[config.mk]
export PLATFORM = asap7
export DESIGN_NAME = midi_spi_rx
export DESIGN_NICKNAME = d
export VERILOG_FILES = /design/src/rtl/midi_spi_rx.sv
export SDC_FILE = /design/constraint.sdc
export NUM_CORES = 1
export LEC_CHECK = 0
export BUFFER_PORTS_ARGS = -buffer_cell BUFx2_ASAP7_75t_R
export CORE_MARGIN = 1.2
export CORE_UTILIZATION = 65
export CORNER = TC
export CTS_CLUSTER_DIAMETER = 25
export CTS_CLUSTER_SIZE = 14
export DETAILED_ROUTE_END_ITERATION = 16
export PLACE_DENSITY = 0.95
export SYNTH_ARGS = -nofsm -noshare
export SYNTH_HDL_FRONTEND = slang
export SYNTH_SLANG_ARGS = --single-unit
[constraint.sdc]
# times in ps, capacitances in fF
create_clock -name i_clk -period 580 [get_ports i_clk]
set_input_delay 29 -clock i_clk [delete_from_list [all_inputs] [get_ports i_clk]]
set_output_delay 29 -clock i_clk [all_outputs]
set_load 1 [all_outputs]
[src/rtl/midi_spi_rx.sv]
// SPI-to-MIDI front end: synchronises the raw SPI pins, deserialises bytes MSB-first,
// and parses channel-voice messages (with running status) onto a valid/ready output.
module midi_spi_rx #(
  parameter int unsigned SYNC_STAGES  = 2,
  parameter int unsigned IDLE_TIMEOUT = 4096
) (
  input  logic       i_clk,
  input  logic       i_reset,
  input  logic       i_SPI_sclk,
  input  logic       i_SPI_mosi,
  output logic       o_msg_valid,
  input  logic       i_msg_ready,
  output logic [7:0] o_status,
  output logic [6:0] o_data1,
  output logic [6:0] o_data2,
  output logic       o_overrun,
  output logic [1:0] byte_counter_debug
);

  localparam int unsigned IW = $clog2(IDLE_TIMEOUT + 1);

  typedef enum logic [1:0] {IDLE, WAIT_D1, WAIT_D2} state_t;

  logic [SYNC_STAGES-1:0] sclk_sync;
  logic [SYNC_STAGES-1:0] mosi_sync;
  logic                   sclk_prev;
  logic                   sclk_rise;
  logic                   mosi_bit;

  logic [2:0]    bit_cnt;
  logic [7:0]    shift_reg;
  logic [IW-1:0] idle_cnt;
  logic          byte_done;
  logic [7:0]    byte_val;

  state_t     state, state_n;
  logic       rs_valid, rs_valid_n;
  logic [7:0] rs_byte, rs_byte_n;
  logic [6:0] d1_reg, d1_n;
  logic       emit;
  logic [6:0] emit_d1, emit_d2;

  assign sclk_rise = sclk_sync[SYNC_STAGES-1] & ~sclk_prev;
  assign mosi_bit  = mosi_sync[SYNC_STAGES-1];

  always_ff @(posedge i_clk or negedge i_reset) begin
    if (!i_reset) begin
      sclk_sync <= '0;
      mosi_sync <= '0;
      sclk_prev <= 1'b0;
    end else begin
      sclk_sync <= {sclk_sync[SYNC_STAGES-2:0], i_SPI_sclk};
      mosi_sync <= {mosi_sync[SYNC_STAGES-2:0], i_SPI_mosi};
      sclk_prev <= sclk_sync[SYNC_STAGES-1];
    end
  end

  // Without chip-select, a long sclk silence is the only framing cue.
  always_ff @(posedge i_clk or negedge i_reset) begin
    if (!i_reset) begin
      bit_cnt   <= '0;
      shift_reg <= '0;
      idle_cnt  <= '0;
      byte_done <= 1'b0;
      byte_val  <= '0;
    end else begin
      byte_done <= 1'b0;
      if (sclk_rise) begin
        idle_cnt  <= '0;
        shift_reg <= {shift_reg[6:0], mosi_bit};
        bit_cnt   <= bit_cnt + 3'd1;
        if (bit_cnt == 3'd7) begin
          byte_done <= 1'b1;
          byte_val  <= {shift_reg[6:0], mosi_bit};
        end
      end else begin
        if (idle_cnt != IW'(IDLE_TIMEOUT))
          idle_cnt <= idle_cnt + 1'b1;
        if (idle_cnt == IW'(IDLE_TIMEOUT) && bit_cnt != 3'd0) begin
          bit_cnt   <= '0;
          shift_reg <= '0;
        end
      end
    end
  end

  always_ff @(posedge i_clk or negedge i_reset) begin
    if (!i_reset) begin
      state    <= IDLE;
      rs_valid <= 1'b0;
      rs_byte  <= '0;
      d1_reg   <= '0;
    end else begin
      state    <= state_n;
      rs_valid <= rs_valid_n;
      rs_byte  <= rs_byte_n;
      d1_reg   <= d1_n;
    end
  end

  // IDLE with running status behaves exactly like WAIT_D1 for data bytes.
  always_comb begin
    state_n    = state;
    rs_valid_n = rs_valid;
    rs_byte_n  = rs_byte;
    d1_n       = d1_reg;
    emit       = 1'b0;
    emit_d1    = d1_reg;
    emit_d2    = '0;
    if (byte_done && byte_val < 8'hF8) begin
      if (byte_val[7]) begin
        if (byte_val < 8'hF0) begin
          rs_valid_n = 1'b1;
          rs_byte_n  = byte_val;
          state_n    = WAIT_D1;
        end else begin
          rs_valid_n = 1'b0;
          state_n    = IDLE;
        end
      end else begin
        unique case (state)
          IDLE, WAIT_D1: begin
            if (rs_valid) begin
              d1_n = byte_val[6:0];
              if (rs_byte[7:5] == 3'b110) begin
                emit    = 1'b1;
                emit_d1 = byte_val[6:0];
                state_n = IDLE;
              end else begin
                state_n = WAIT_D2;
              end
            end
          end
          WAIT_D2: begin
            emit    = 1'b1;
            emit_d1 = d1_reg;
            emit_d2 = byte_val[6:0];
            state_n = IDLE;
          end
          default: state_n = IDLE;
        endcase
      end
    end
  end

  always_comb begin
    byte_counter_debug = 2'd0;
    unique case (state)
      WAIT_D1: byte_counter_debug = 2'd1;
      WAIT_D2: byte_counter_debug = 2'd2;
      default: byte_counter_debug = 2'd0;
    endcase
  end

  always_ff @(posedge i_clk or negedge i_reset) begin
    if (!i_reset) begin
      o_msg_valid <= 1'b0;
      o_status    <= '0;
      o_data1     <= '0;
      o_data2     <= '0;
      o_overrun   <= 1'b0;
    end else if (emit) begin
      if (!o_msg_valid || i_msg_ready) begin
        o_msg_valid <= 1'b1;
        o_status    <= rs_byte;
        o_data1     <= emit_d1;
        o_data2     <= emit_d2;
      end else begin
        o_overrun <= 1'b1;
      end
    end else if (o_msg_valid && i_msg_ready) begin
      o_msg_valid <= 1'b0;
    end
  end

endmodule

* After elaboration in Yosys (flattened, before gate mapping)
Cells that the tools add are included.
Widths: inputs -> output; s select.
** Storage, ports and cells
- Bits in registers :: 79
- Input bits :: 5
- Output and inout port bits :: 26
** Cells by class
- Add/sub/neg operators :: 2
- Order comparisons :: 2
- Eq/ne operators :: 8
- Mux-type cells :: 31
- Bitwise logic cells :: 4
- Reductions and logical operators :: 19
** Operator list (number)
- $mux 7 :: 10
- $mux 13 :: 2
- $lt 8x8->1 const B :: 2
- $add 13x1->13 const B :: 1
- $eq 13x13->1 const B :: 1
- $ne 13x13->1 const B :: 1
- $reduce_and 2->1 :: 6
- $mux 1 :: 11
- $mux 2 :: 4
- $eq 3x3->1 const B :: 2
- $mux 3 :: 2
- $reduce_bool 2->1 :: 3
- $pmux 2 s2 :: 1
- $reduce_and 4->1 :: 1
- $add 3x1->3 const B :: 1
- $logic_and 1x1->1 :: 3
- $ne 3x3->1 const B :: 1
- $not 1->1 :: 3
- $reduce_and 3->1 :: 1
- $reduce_bool 3->1 :: 1
- $eq 2x1->1 const B :: 1
- $eq 2x2->1 const B :: 1
- $logic_not 2->1 :: 1
- $ne 2x1->1 const B :: 1
- 5 further kinds :: 5

* Logic depth before layout (Yosys ltp)
Gate-level depths: netlist of run 1.
- Word-level depth :: 8
- Depth in mapped cells :: 7
- Gate-level depth less buffers :: 4

* Worst setup path after synthesis of run 1
Ideal clock, no wire load.
- Kind :: register to register
- Start :: reg idle_cnt[0]
- End :: reg idle_cnt[9]
- Arrival :: 246.9 ps
- Path slack :: 314.6 ps
- Stages on the path, launching flop included :: 6
- Path buffers :: 1
- Period minus slack after synthesis :: 265.4 ps
- Cell sequence :: DFFASRHQNx1 -> OR5x1 -> BUFx3 -> OR4x1 -> XOR2x2 -> AND2x4
** Between the ends
- Word-level cells in the longest chain between the ends :: 3
** RTL lines
- start: declaration :: line 32 : logic [IW-1:0] idle_cnt;
- start signal: assignment :: line 78 : idle_cnt <= idle_cnt + 1'b1;
- $add 13x1->13 :: line 78
- $mux 13 :: line 77 : if (idle_cnt != IW'(IDLE_TIMEOUT))
- $mux 13 :: line 68 : if (sclk_rise) begin
Several ways; a longest one is shown, not always the timed one. The select of a mux whose other input is x is not followed.
A chain may end at the register's enable or synchronous reset.

* Final worst setup path of run 1
- Start :: reg byte_done
- End :: reg o_msg_valid
** Between the ends
- Word-level cells in the longest chain between the ends :: 4
** RTL lines
- start: declaration :: line 33 : logic byte_done;
- start signal: assignment :: line 64 : byte_done <= 1'b0;
- start signal: assignment :: line 67 : byte_done <= 1'b0;
- start signal: assignment :: line 73 : byte_done <= 1'b1;
- $logic_and 1x1->1 (*) :: line 110 : if (byte_done && byte_val < 8'hF8) begin
- $mux 1 (*) :: line 110
- $ne 2x1->1 (no line) / $reduce_bool 2->1 (equally long branches)
- $reduce_and 2->1 (no line)
- end signal: assignment :: line 157 : o_msg_valid <= 1'b0;
- end signal: assignment :: line 164 : o_msg_valid <= 1'b1;
- end signal: assignment :: line 172 : o_msg_valid <= 1'b0;
- end: declaration :: line 11 : output logic o_msg_valid,
Every way passes the cells marked *; elsewhere a longest branch is shown, timed or not.

==> results.yml, run 1 <==
die:
  coreArea_um2: 85.8
  initial_utilization_pct: 67.1
  io_pins: 31
  dieArea_um2: 139
  fp.dieH_um: 11.8
  die_w_um: 11.8
  rows: 34
global_routing:
  grt_pass1_vias: 3479
  grt_start_max_net_pins: 49
  use_m4_pct: 2.46
  gr-total-overflow: 0
  grt_usage_pct: 9.02
  grt_use_m3_pct: 19.0
  grt_use_m2_pct: 20.8
  top_usage_layer: "M2"
  grt_first_pass_wirelength_um: 1660
power_and_ir_drop:
  p_total_uw: 335
  p_leak_nw: 48.4
  ir_worst_vdd_uv: 1740
  powerDensity_nw_per_um2: 5140
setup_path:
  critPathMaxStageDelay_ps: 92
  cpMaxStageDelayCell: "AO21x1"
  cp_max_fo: 15
  endpoint_kind: "register"
  reg2reg_from: "byte_done$_DFF_PN0_"
  r2r_slack_ps: 246
  crit_start: "byte_done$_DFF_PN0_"
  crit_chain: "INVx2, AND4x1, AO21x1, OR2x2"
  worstPathRequired_ps: 625
  rr_endpoint: "o_msg_valid$_DFFE_PN0P_"
  reg2reg_depth: 4
  critical_path.startpoint_type: "register"
  crit_path_end: "o_msg_valid$_DFFE_PN0P_"
  crit_type: "reg2reg"
  path_buf_inv: 1
  cp.depth: 4
  crit_family: "simple AND/OR/NAND/NOR gates"
  critPathArrivalTime_ps: 379
place:
  placed_area_um2: 63.3
  io_buffers: 30
  preCtsSetupSlack_ps: 255
  dp_hpwl_um: 705
  place.gp.congestion: 0.551
synth:
  synth.avg_cell_area_um2: 0.160
  synth-seq-area-share_pct: 52.1
  ys_warn_count: 1
  synthDistinctLibCells: 31
  syn_area_um2: 57.5
  ys_ff_latch: 79
  yosysTopAreaCell: "DFFASRHQNx1"
  synthTopCellsByArea: "DFFASRHQNx1 (52%), AND2x2 (6.8%), AOI211x1 (6.7%), AOI21x1 (4.1%), OA211x2 (3.4%)"
  synth_top_area_share_pct: 52.1
  syn_inst: 359
final_layout:
  post_route_cells_drive_above_1_share_pct: 32.2
  largest_reg_flops: 13
  fin_area_um2: 65.2
  diodes: 0
  final_nets: 471
  largest-register: "idle_cnt"
  multi_input_area_um2: 23.7
  final_cell_mix: "DFFASRHQNx1 (79), TIEHIx1 (79), BUFx2 (48)"
  regArea_um2: 29.9
  fill_cells: 385
  fin_util_pct: 76.1
  synthToLayoutAreaGrowth_pct: 13.4
sta:
  period_needed_ps: 334
  fin_setup_tns_ps: 0
  tightestPinTransition_ps: 174
  skew_ps: 8.17
  hold_viol_final: 0
  grt_setup_unrepaired: "no"
  fin_ws_ps: 246
  fin_crit_sh_pct: 57.6
  slew_headroom_pct: 45.6
  clock.fmax_mhz: 2990
  finalSetupViolations: 0
  final-max-slew-violation-count: 0
cts:
  clk_pin_slew_ps: 41
  root_buffer: "BUFx2"
  cts_resized: 0
  numCtsBuffers: 9
  clk_latency_ps: 65
  cts_tree: "built"
  clock-sinks: 79
  htreeDepth: 3
  clockBufferDepth: 2
routing:
  routed_wirelength_um: 989
  dr_wl_m4_um: 125
  first_pass_iters: 4
  vias: 3780
  drt_iter0_markers: 134
  wire_per_inst_um: 1.84
  wl_m2_um: 335
  wl_m3_um: 509
  drt-vias-per-instance: 7.04
  drc: 0
  ant_nets: 0
outcome:
  status: "completed"
job:
  maxCapViolCount: 0
hold_path:
  min_path_type: "in2async"
## how the worst min path moves through the flow
stage	startpoint	to	slack [ps]	cells past startpoint
after floorplan	i_reset	bit_cnt[0]$_DFFE_PN0P_	8	0
after global placement	i_SPI_mosi	mosi_sync[0]$_DFF_PN0_	35	1
after detailed placement	i_SPI_mosi	mosi_sync[0]$_DFF_PN0_	34	1
after CTS	i_SPI_sclk	sclk_sync[0]$_DFF_PN0_	10	4
after global routing	i_SPI_sclk	sclk_sync[0]$_DFF_PN0_	7	4
final	i_reset	o_data1[4]$_DFFE_PN0P_	9	3
## area by class of cell
| cell class | instances | area share [%] |
|---|---|---|
| clock buffer | 11 | 1.59 |
| clock inverter | 3 | 0.335 |
| inverter | 44 | 3.06 |
| multi-input combinational | 213 | 36.3 |
| sequential | 79 | 45.9 |
| tap | 68 | 3.04 |
| tie | 79 | 5.30 |
| timing repair buffer | 40 | 4.49 |
## per-stage QoR
step,instances,hold slack [ps]
floorplan,437,7.84
global placement,514,34.5
detailed placement,514,34.5
CTS,537,10.3
global route,537,6.84
finish,537,9.14
## power by group
group          internal [mW]  switching (mW)  leakage, nW
clock                 0.0307          0.0524         1.39
combinational         0.0363          0.0315         33.4
sequential             0.153          0.0311         13.6
total                  0.220           0.115         48.4
## Yosys cell counts
cell,n
AND2x4,1
AOI211x1,22
XNOR2x2,1
INVx1,41
BUFx3,4
TIEHIx1,1
OR3x1,9
AND4x1,3
OR2x2,7
OA22x2,7
AO33x2,7
DFFASRHQNx1,79
BUFx6f,2
BUFx4f,1
NOR2x1,3
NAND2x1,10
AND5x1,1
OAI21x1,16
OR4x1,6
INVx2,1
AND3x1,21
AOI21x1,20
OA21x2,5
INVx3,2
OA211x2,17
AND2x2,45
AND4x2,1
XOR2x2,3
OR5x1,5
AO21x1,3
BUFx2,15
## cells by family (layout without fill, tap and decap cells)
kind of cell	Yosys count	after routing	synth area share [%]
AOI/OAI and AO/OA	97	97	22.3
and+or+nand+nor	112	112	17.7
xor gates and xnor gates	4	4	1.12
other	1	79	0.0760
buffers and inverters	66	98	6.69
DFF	79	79	52.1
## metal layers
metal	up-vias	part of all wire [%]
M1	1378	-
M2	2096	34
M3	283	51
M4	23	13
M5	0	1.8
M6	0	0
M7	-	0
## worst reg2reg max path, stage delays in order (launching register included)
cell         delay [ps]
DFFASRHQNx1          81
INVx2                25
AND4x1               71
AO21x1               94
OR2x2                47
## timing repair
action,4_1_cts,5_1_grt
hold buffers,9,0
endpoints found under the hold margin,33,0
setup buffers,0,0
No activity file was read; power rests on OpenSTA's default activity.
==> run 2: changes to the inputs <==
--- a/config.mk
+++ b/config.mk
@@ -5,14 +5,15 @@
 export SDC_FILE = /design/constraint.sdc
 export NUM_CORES = 1
 export LEC_CHECK = 0
+export ABC_AREA = 1
 export BUFFER_PORTS_ARGS = -buffer_cell BUFx2_ASAP7_75t_R
 export CORE_MARGIN = 1.2
-export CORE_UTILIZATION = 65
+export CORE_UTILIZATION = 54
 export CORNER = TC
 export CTS_CLUSTER_DIAMETER = 25
 export CTS_CLUSTER_SIZE = 14
 export DETAILED_ROUTE_END_ITERATION = 16
-export PLACE_DENSITY = 0.95
+export PLACE_DENSITY = 0.88
 export SYNTH_ARGS = -nofsm -noshare
 export SYNTH_HDL_FRONTEND = slang
 export SYNTH_SLANG_ARGS = --single-unit
==> constraint.sdc (replaced) <==
# times in ps, capacitances in fF
create_clock -name i_clk -period 280 [get_ports i_clk]
set_input_delay 14 -clock i_clk [delete_from_list [all_inputs] [get_ports i_clk]]
set_output_delay 14 -clock i_clk [all_outputs]
set_load 1 [all_outputs]
==> run 2 against run 1 <==
Cell area up 1.5%. Clock skew down 1.1 ps. Setup slack worse by 230 ps. First-iteration DRC count down 31%. Critical path depth up 3. Clock power up 130%. Global-route usage down 2.1 points. Combinational power rose to 2.9 times the previous value. Power up 120%. Sequential share of layout area down 0.67 points. Critical endpoint is now o_status[7]$_DFFE_PN0P_. Largest power group unchanged.
==> results.yml, run 2 <==
outcome:
  status: "completed"
sta:
  tightestPinTransition_ps: 95.6
  hold_viol_final: 0
  finalSetupViolations: 0
  slew_headroom_pct: 70.1
  fin_setup_tns_ps: 0
  clock.fmax_mhz: 3810
  skew_ps: 7.06
  grt_setup_unrepaired: "no"
  final-max-slew-violation-count: 0
  fin_crit_sh_pct: 93.8
  period_needed_ps: 263
routing:
  first_pass_iters: 4
  drt_iter0_markers: 93
  ant_nets: 0
  wire_per_inst_um: 1.47
  vias: 3389
  routed_wirelength_um: 852
  drc: 0
  drt-vias-per-instance: 5.85
place:
  placed_area_um2: 63.7
  io_buffers: 30
  place.gp.congestion: 0.572
  dp_hpwl_um: 634
power_and_ir_drop:
  powerDensity_nw_per_um2: 11300
  p_total_uw: 746
  ir_worst_vdd_uv: 4170
  p_leak_nw: 47.2
synth:
  synthTopCellsByCount: "DFFASRHQNx1 (79), INVx1 (54), NOR2x1 (44), NAND2x1 (41), AO21x1 (27)"
  syn_area_um2: 55.8
  synth-seq-area-share_pct: 53.6
  syn_inst: 365
  synth_most_common_cell: "DFFASRHQNx1"
  yosys.area_share.simple_pct: 25.0
  synthDistinctLibCells: 28
  synthTopCellsByArea: "DFFASRHQNx1 (54%), NOR2x1 (6.9%), NAND2x1 (6.4%), AO21x1 (4.2%), INVx1 (4.2%)"
  synth_top_area_share_pct: 53.6
  synth_flop_cell: "DFFASRHQNx1"
  synth.avg_cell_area_um2: 0.153
  synth-adder-area-share_pct: 0
  async_flop_share_pct: 100
  ys_warn_count: 1
  ys_ff_latch: 79
  yosysTopAreaCell: "DFFASRHQNx1"
  synth_compound_area_share_pct: 14.2
  synth_comb_area_leader: "simple AND/OR/NAND/NOR gates"
  synthXorXnorAreaFrac_pct: 0.574
setup_path:
  crit_type: "reg2reg"
  rr_endpoint: "o_status[7]$_DFFE_PN0P_"
  critPathArrivalTime_ps: 311
  cp_max_fo: 17
  cpMaxStageDelayCell: "DFFASRHQNx1"
  worstPathRequired_ps: 328
  crit_family: "flip-flops"
  crit_chain: "INVx1, NOR2x1, NAND2x1, OAI21x1, BUFx3, AO21x1, NAND2x2"
  endpoint_kind: "register"
  reg2reg_from: "byte_val[7]$_DFFE_PN0P_"
  reg2reg_depth: 7
  critical_path.startpoint_type: "register"
  path_buf_inv: 2
  r2r_slack_ps: 17
  critPathMaxStageDelay_ps: 83
cts:
  root_buffer: "BUFx2"
  clk_latency_ps: 67
  clock-sinks: 79
  clk_pin_slew_ps: 43
  numCtsBuffers: 9
  cts_tree: "built"
  cts_setup_buffers: 0
  clockBufferDepth: 2
  htreeDepth: 3
global_routing:
  grt_usage_pct: 6.87
  gr-total-overflow: 0
  grt_pass1_vias: 3242
  grt_start_max_net_pins: 39
  grt_first_pass_wirelength_um: 1470
hold_path:
  hold_end: "o_overrun$_DFFE_PN0P_"
  hp-start: "i_msg_ready"
  hold-path-cell-count: 5
  min_path_type: "in2reg"
final_layout:
  final_cell_mix: "DFFASRHQNx1 (79), TIEHIx1 (79), INVx1 (54), BUFx2 (54), NOR2x1 (44)"
  largest-register: "idle_cnt"
  fin_util_pct: 65.6
  largest_reg_flops: 13
  final_nets: 505
  diodes: 0
  fin_area_um2: 66.2
  post_route_cells_drive_above_1_share_pct: 22.6
  synthToLayoutAreaGrowth_pct: 18.6
job:
  maxCapViolCount: 0
die:
  fp.dieH_um: 12.6
  rows: 37
  io_pins: 31
  die_w_um: 12.6
  initial_utilization_pct: 55.4
  dieArea_um2: 158
  coreArea_um2: 101
## run 2: cell count changes in the layout (fill, tap and decap cells not counted), sizes merged, moves of 5 or more
| cell | previous run | this run |
|---|---|---|
| OR5 | 5 | 0 |
| NOR2 | 3 | 55 |
| INV | 47 | 62 |
| OR4 | 6 | 0 |
| AO21 | 3 | 27 |
| NAND2 | 10 | 47 |
| OA22 | 7 | 0 |
| AO33 | 7 | 0 |
| OAI22 | 0 | 7 |
| AND2 | 46 | 10 |
| OA211 | 17 | 0 |
| AND3 | 21 | 15 |
| BUF | 51 | 68 |
| AOI211 | 22 | 1 |
## run 2: worst max-delay path by stage
stage	startpoint	cells past startpoint	slack, ps	end
final	byte_val[7]$_DFFE_PN0P_	7	17	o_status[7]$_DFFE_PN0P_
after global routing	byte_val[7]$_DFFE_PN0P_	7	4	o_status[6]$_DFFE_PN0P_
after CTS	byte_val[7]$_DFFE_PN0P_	7	17	o_status[6]$_DFFE_PN0P_
after detailed placement	byte_val[7]$_DFFE_PN0P_	7	25	o_status[6]$_DFFE_PN0P_
after global placement	byte_val[7]$_DFFE_PN0P_	7	31	o_status[6]$_DFFE_PN0P_
after floorplan	byte_val[7]$_DFFE_PN0P_	7	20	o_status[7]$_DFFE_PN0P_
## run 2: logic make-up after synthesis
kind of cell	count (synthesis)
DFF	79
xor gates and xnor gates	2
buffers and inverters	68
AOI/OAI and AO/OA	72
and+or+nand+nor	143
other	1
## run 2: what timing repair did
action | 4_1_cts | 5_1_grt
resized for setup | 0 | 0
hold buffers | 14 | 0
hold endpoints to repair | 27 | 0
## run 2: layout make-up
type	count	area, µm²
Timing Repair Buffer	56	4.37
Tie cell	79	3.46
Multi-Input combinational cell	217	22.2
Inverter	58	2.60
Clock inverter	4	0.321
Sequential cell	79	29.9
Tap cell	74	2.16
Fill cell	468	34.7
Clock buffer	12	1.14
## run 2: per-stage QoR
step / hold slack (ps) / cells / worst slack [ps]
floorplan: -7.16 / 443 / 19.6
global placement: 19.5 / 549 / 31.2
detailed placement: 19.7 / 549 / 25.4
CTS: 6.58 / 579 / 17.1
global route: 5.28 / 579 / 4.10
finish: 8.16 / 579 / 17.4
## run 2: worst min-delay path, cell delays in order
cell,delay [ps]
BUFx2,13
BUFx2,15
BUFx2,16
NOR2x1,15
AO21x1,23
## run 2: report_power, final
part / internal, mW / switching, mW / leakage [nW]
Clock: 0.0722 / 0.117 / 1.65
Combinational: 0.0889 / 0.109 / 33.2
Sequential: 0.307 / 0.0525 / 12.4
## run 2: per-layer routing
| layer | up-vias | track usage [%] | wire (µm) |
|---|---|---|---|
| M1 | 1328 | - | - |
| M6 | 0 | 0 | 0 |
| M2 | 1863 | 15.2 | 316 |
| M5 | 0 | 2.15 | 22 |
| M7 | - | 0 | 0 |
| M3 | 171 | 14.5 | 448 |
| M4 | 27 | 1.67 | 64 |
==> run 3: changes to the inputs <==
--- a/config.mk
+++ b/config.mk
@@ -7,7 +7,7 @@
 export LEC_CHECK = 0
 export ABC_AREA = 1
 export BUFFER_PORTS_ARGS = -buffer_cell BUFx2_ASAP7_75t_R
-export CORE_MARGIN = 1.2
+export CORE_MARGIN = 2
 export CORE_UTILIZATION = 54
 export CORNER = TC
 export CTS_CLUSTER_DIAMETER = 25
==> constraint.sdc (replaced) <==
# times in ps, capacitances in fF
create_clock -name i_clk -period 280 [get_ports i_clk]
set_input_delay 14 -clock i_clk [delete_from_list [all_inputs] [get_ports i_clk]]
set_output_delay 14 -clock i_clk [all_outputs]
set_load 2 [all_outputs]
==> run 3 against run 2 <==
Combinational power is 5% higher. Sequential share of layout area is 0.070 points lower. Power is 0.70% lower. Clock skew is 0.32 ps lower. Routed wire length is 2.5% higher. Count of clock-buffer cells in the layout is 3 lower. Worst hold slack worse by 4.9 ps. Sequential cell count stayed put. Critical endpoint is now o_status[6]$_DFFE_PN0P_.
==> results.yml, run 3 (same netlist as run 2, synthesis figures left out) <==
die:
  coreArea_um2: 101
  die_w_um: 14.2
  fp.dieH_um: 14.2
  initial_utilization_pct: 55.4
  dieArea_um2: 201
  io_pins: 31
  rows: 37
routing:
  drt_iter0_markers: 73
  drc: 0
  routed_wirelength_um: 873
  first_pass_iters: 4
  vias: 3404
  wire_per_inst_um: 1.51
  drt-vias-per-instance: 5.87
  ant_nets: 0
cts:
  root_buffer: "BUFx2"
  cts_tree: "built"
  clockBufferDepth: 2
  clk_latency_ps: 68
  cts_hold_buf: 14
  clk_pin_slew_ps: 43
  numCtsBuffers: 9
  clock-sinks: 79
  cts_resized: 0
  htreeDepth: 3
  cts_setup_buffers: 0
power_and_ir_drop:
  ir_worst_vdd_uv: 4520
  powerDensity_nw_per_um2: 11200
  p_total_uw: 741
  p_leak_nw: 46.8
place:
  io_buffers: 30
  place.gp.congestion: 0.576
  dp.cells: 548
  dp_hpwl_um: 673
sta:
  fin_setup_tns_ps: 0
  grt_setup_unrepaired: "no"
  skew_ps: 6.74
  slew_headroom_pct: 69.9
  period_needed_ps: 269
  hold_viol_final: 0
  final-max-slew-violation-count: 0
  tightestPinTransition_ps: 96.2
  finalSetupViolations: 0
  fin_crit_sh_pct: 95.9
  clock.fmax_mhz: 3720
setup_path:
  critPathArrivalTime_ps: 320
  critical_path.startpoint_type: "register"
  cp_max_fo: 17
  crit_type: "reg2reg"
  endpoint_kind: "register"
  worstPathRequired_ps: 331
job:
  maxCapViolCount: 0
final_layout:
  diodes: 0
  largest-register: "idle_cnt"
  multi_input_area_um2: 22.2
  largest_reg_flops: 13
  post_route_cells_drive_above_1_share_pct: 22.7
  final_cell_mix: "DFFASRHQNx1 (79), TIEHIx1 (79), BUFx2 (55)"
  synthToLayoutAreaGrowth_pct: 18.7
  final_nets: 506
  fill_cells: 482
  instances_no_fill: 580
  regArea_um2: 29.9
global_routing:
  gr-total-overflow: 0
  grt_pass1_vias: 3198
  grt_first_pass_wirelength_um: 1470
  grt_usage_pct: 5.57
  grt_start_max_net_pins: 37
outcome:
  status: "completed"
hold_path:
  min_path_type: "in2async"
run 3: layout make-up:
type                    instances  share of cell area [%]
multi-input cells             217                    33.5
well taps                      74                    3.25
clock buffers                   9                   0.989
inverters                      58                    3.91
clock inverters                 7                    1.36
flip-flops and latches         79                    45.2
tie cells                      79                    5.21
repair buffers                 57                    6.60
run 3: worst paths after layout:
kind	from	to	slack, ps	cells after the start
max	byte_val[7]$_DFFE_PN0P_	o_status[6]$_DFFE_PN0P_	11	7
min	i_reset	rs_byte[2]$_DFFE_PN0P_	3	5
max reg2reg	byte_val[7]$_DFFE_PN0P_	o_status[6]$_DFFE_PN0P_	11	7
min reg2reg	sclk_sync[0]$_DFF_PN0_	sclk_sync[1]$_DFF_PN0_	43	1
max in group asynchronous	i_reset	sclk_prev$_DFF_PN0_	232	5
min in group i_clk	i_msg_ready	o_overrun$_DFFE_PN0P_	8	5
run 3: where the power goes:
| group | internal (mW) | total [mW] | switching, mW |
|---|---|---|---|
| registers | 0.307 | 0.357 | 0.0506 |
| logic | 0.0907 | 0.207 | 0.116 |
| clock network | 0.0474 | 0.177 | 0.129 |
| total | 0.445 | 0.741 | 0.296 |
run 3: per-layer routing:
metal	track usage [%]	wire length (µm)
M7	0	0
M6	0	0
M4	1.95	65
M2	12.1	329
M5	1.80	27
M3	11.4	449
run 3: per-stage QoR:
step                utilization [%]  setup WS (ps)  hold slack [ps]  instance area (µm²)
global route                   65.7          0.720           0.0225                 66.3
detailed placement             63.0           21.2             19.8                 63.6
floorplan                         -           19.3            -7.16                 59.3
global placement               63.0           27.6             19.6                 63.6
finish                         65.7           11.5             3.24                 66.3
CTS                            65.6           13.4             2.47                 66.2
run 3: worst max-delay path: stages (launching register included):
cell and delay, ps:
DFFASRHQNx1 85, INVx1 24, NOR2x1 16, NAND2x1 20, OAI21x1 18, BUFx3 37, AO21x1 35, NAND2x2 14
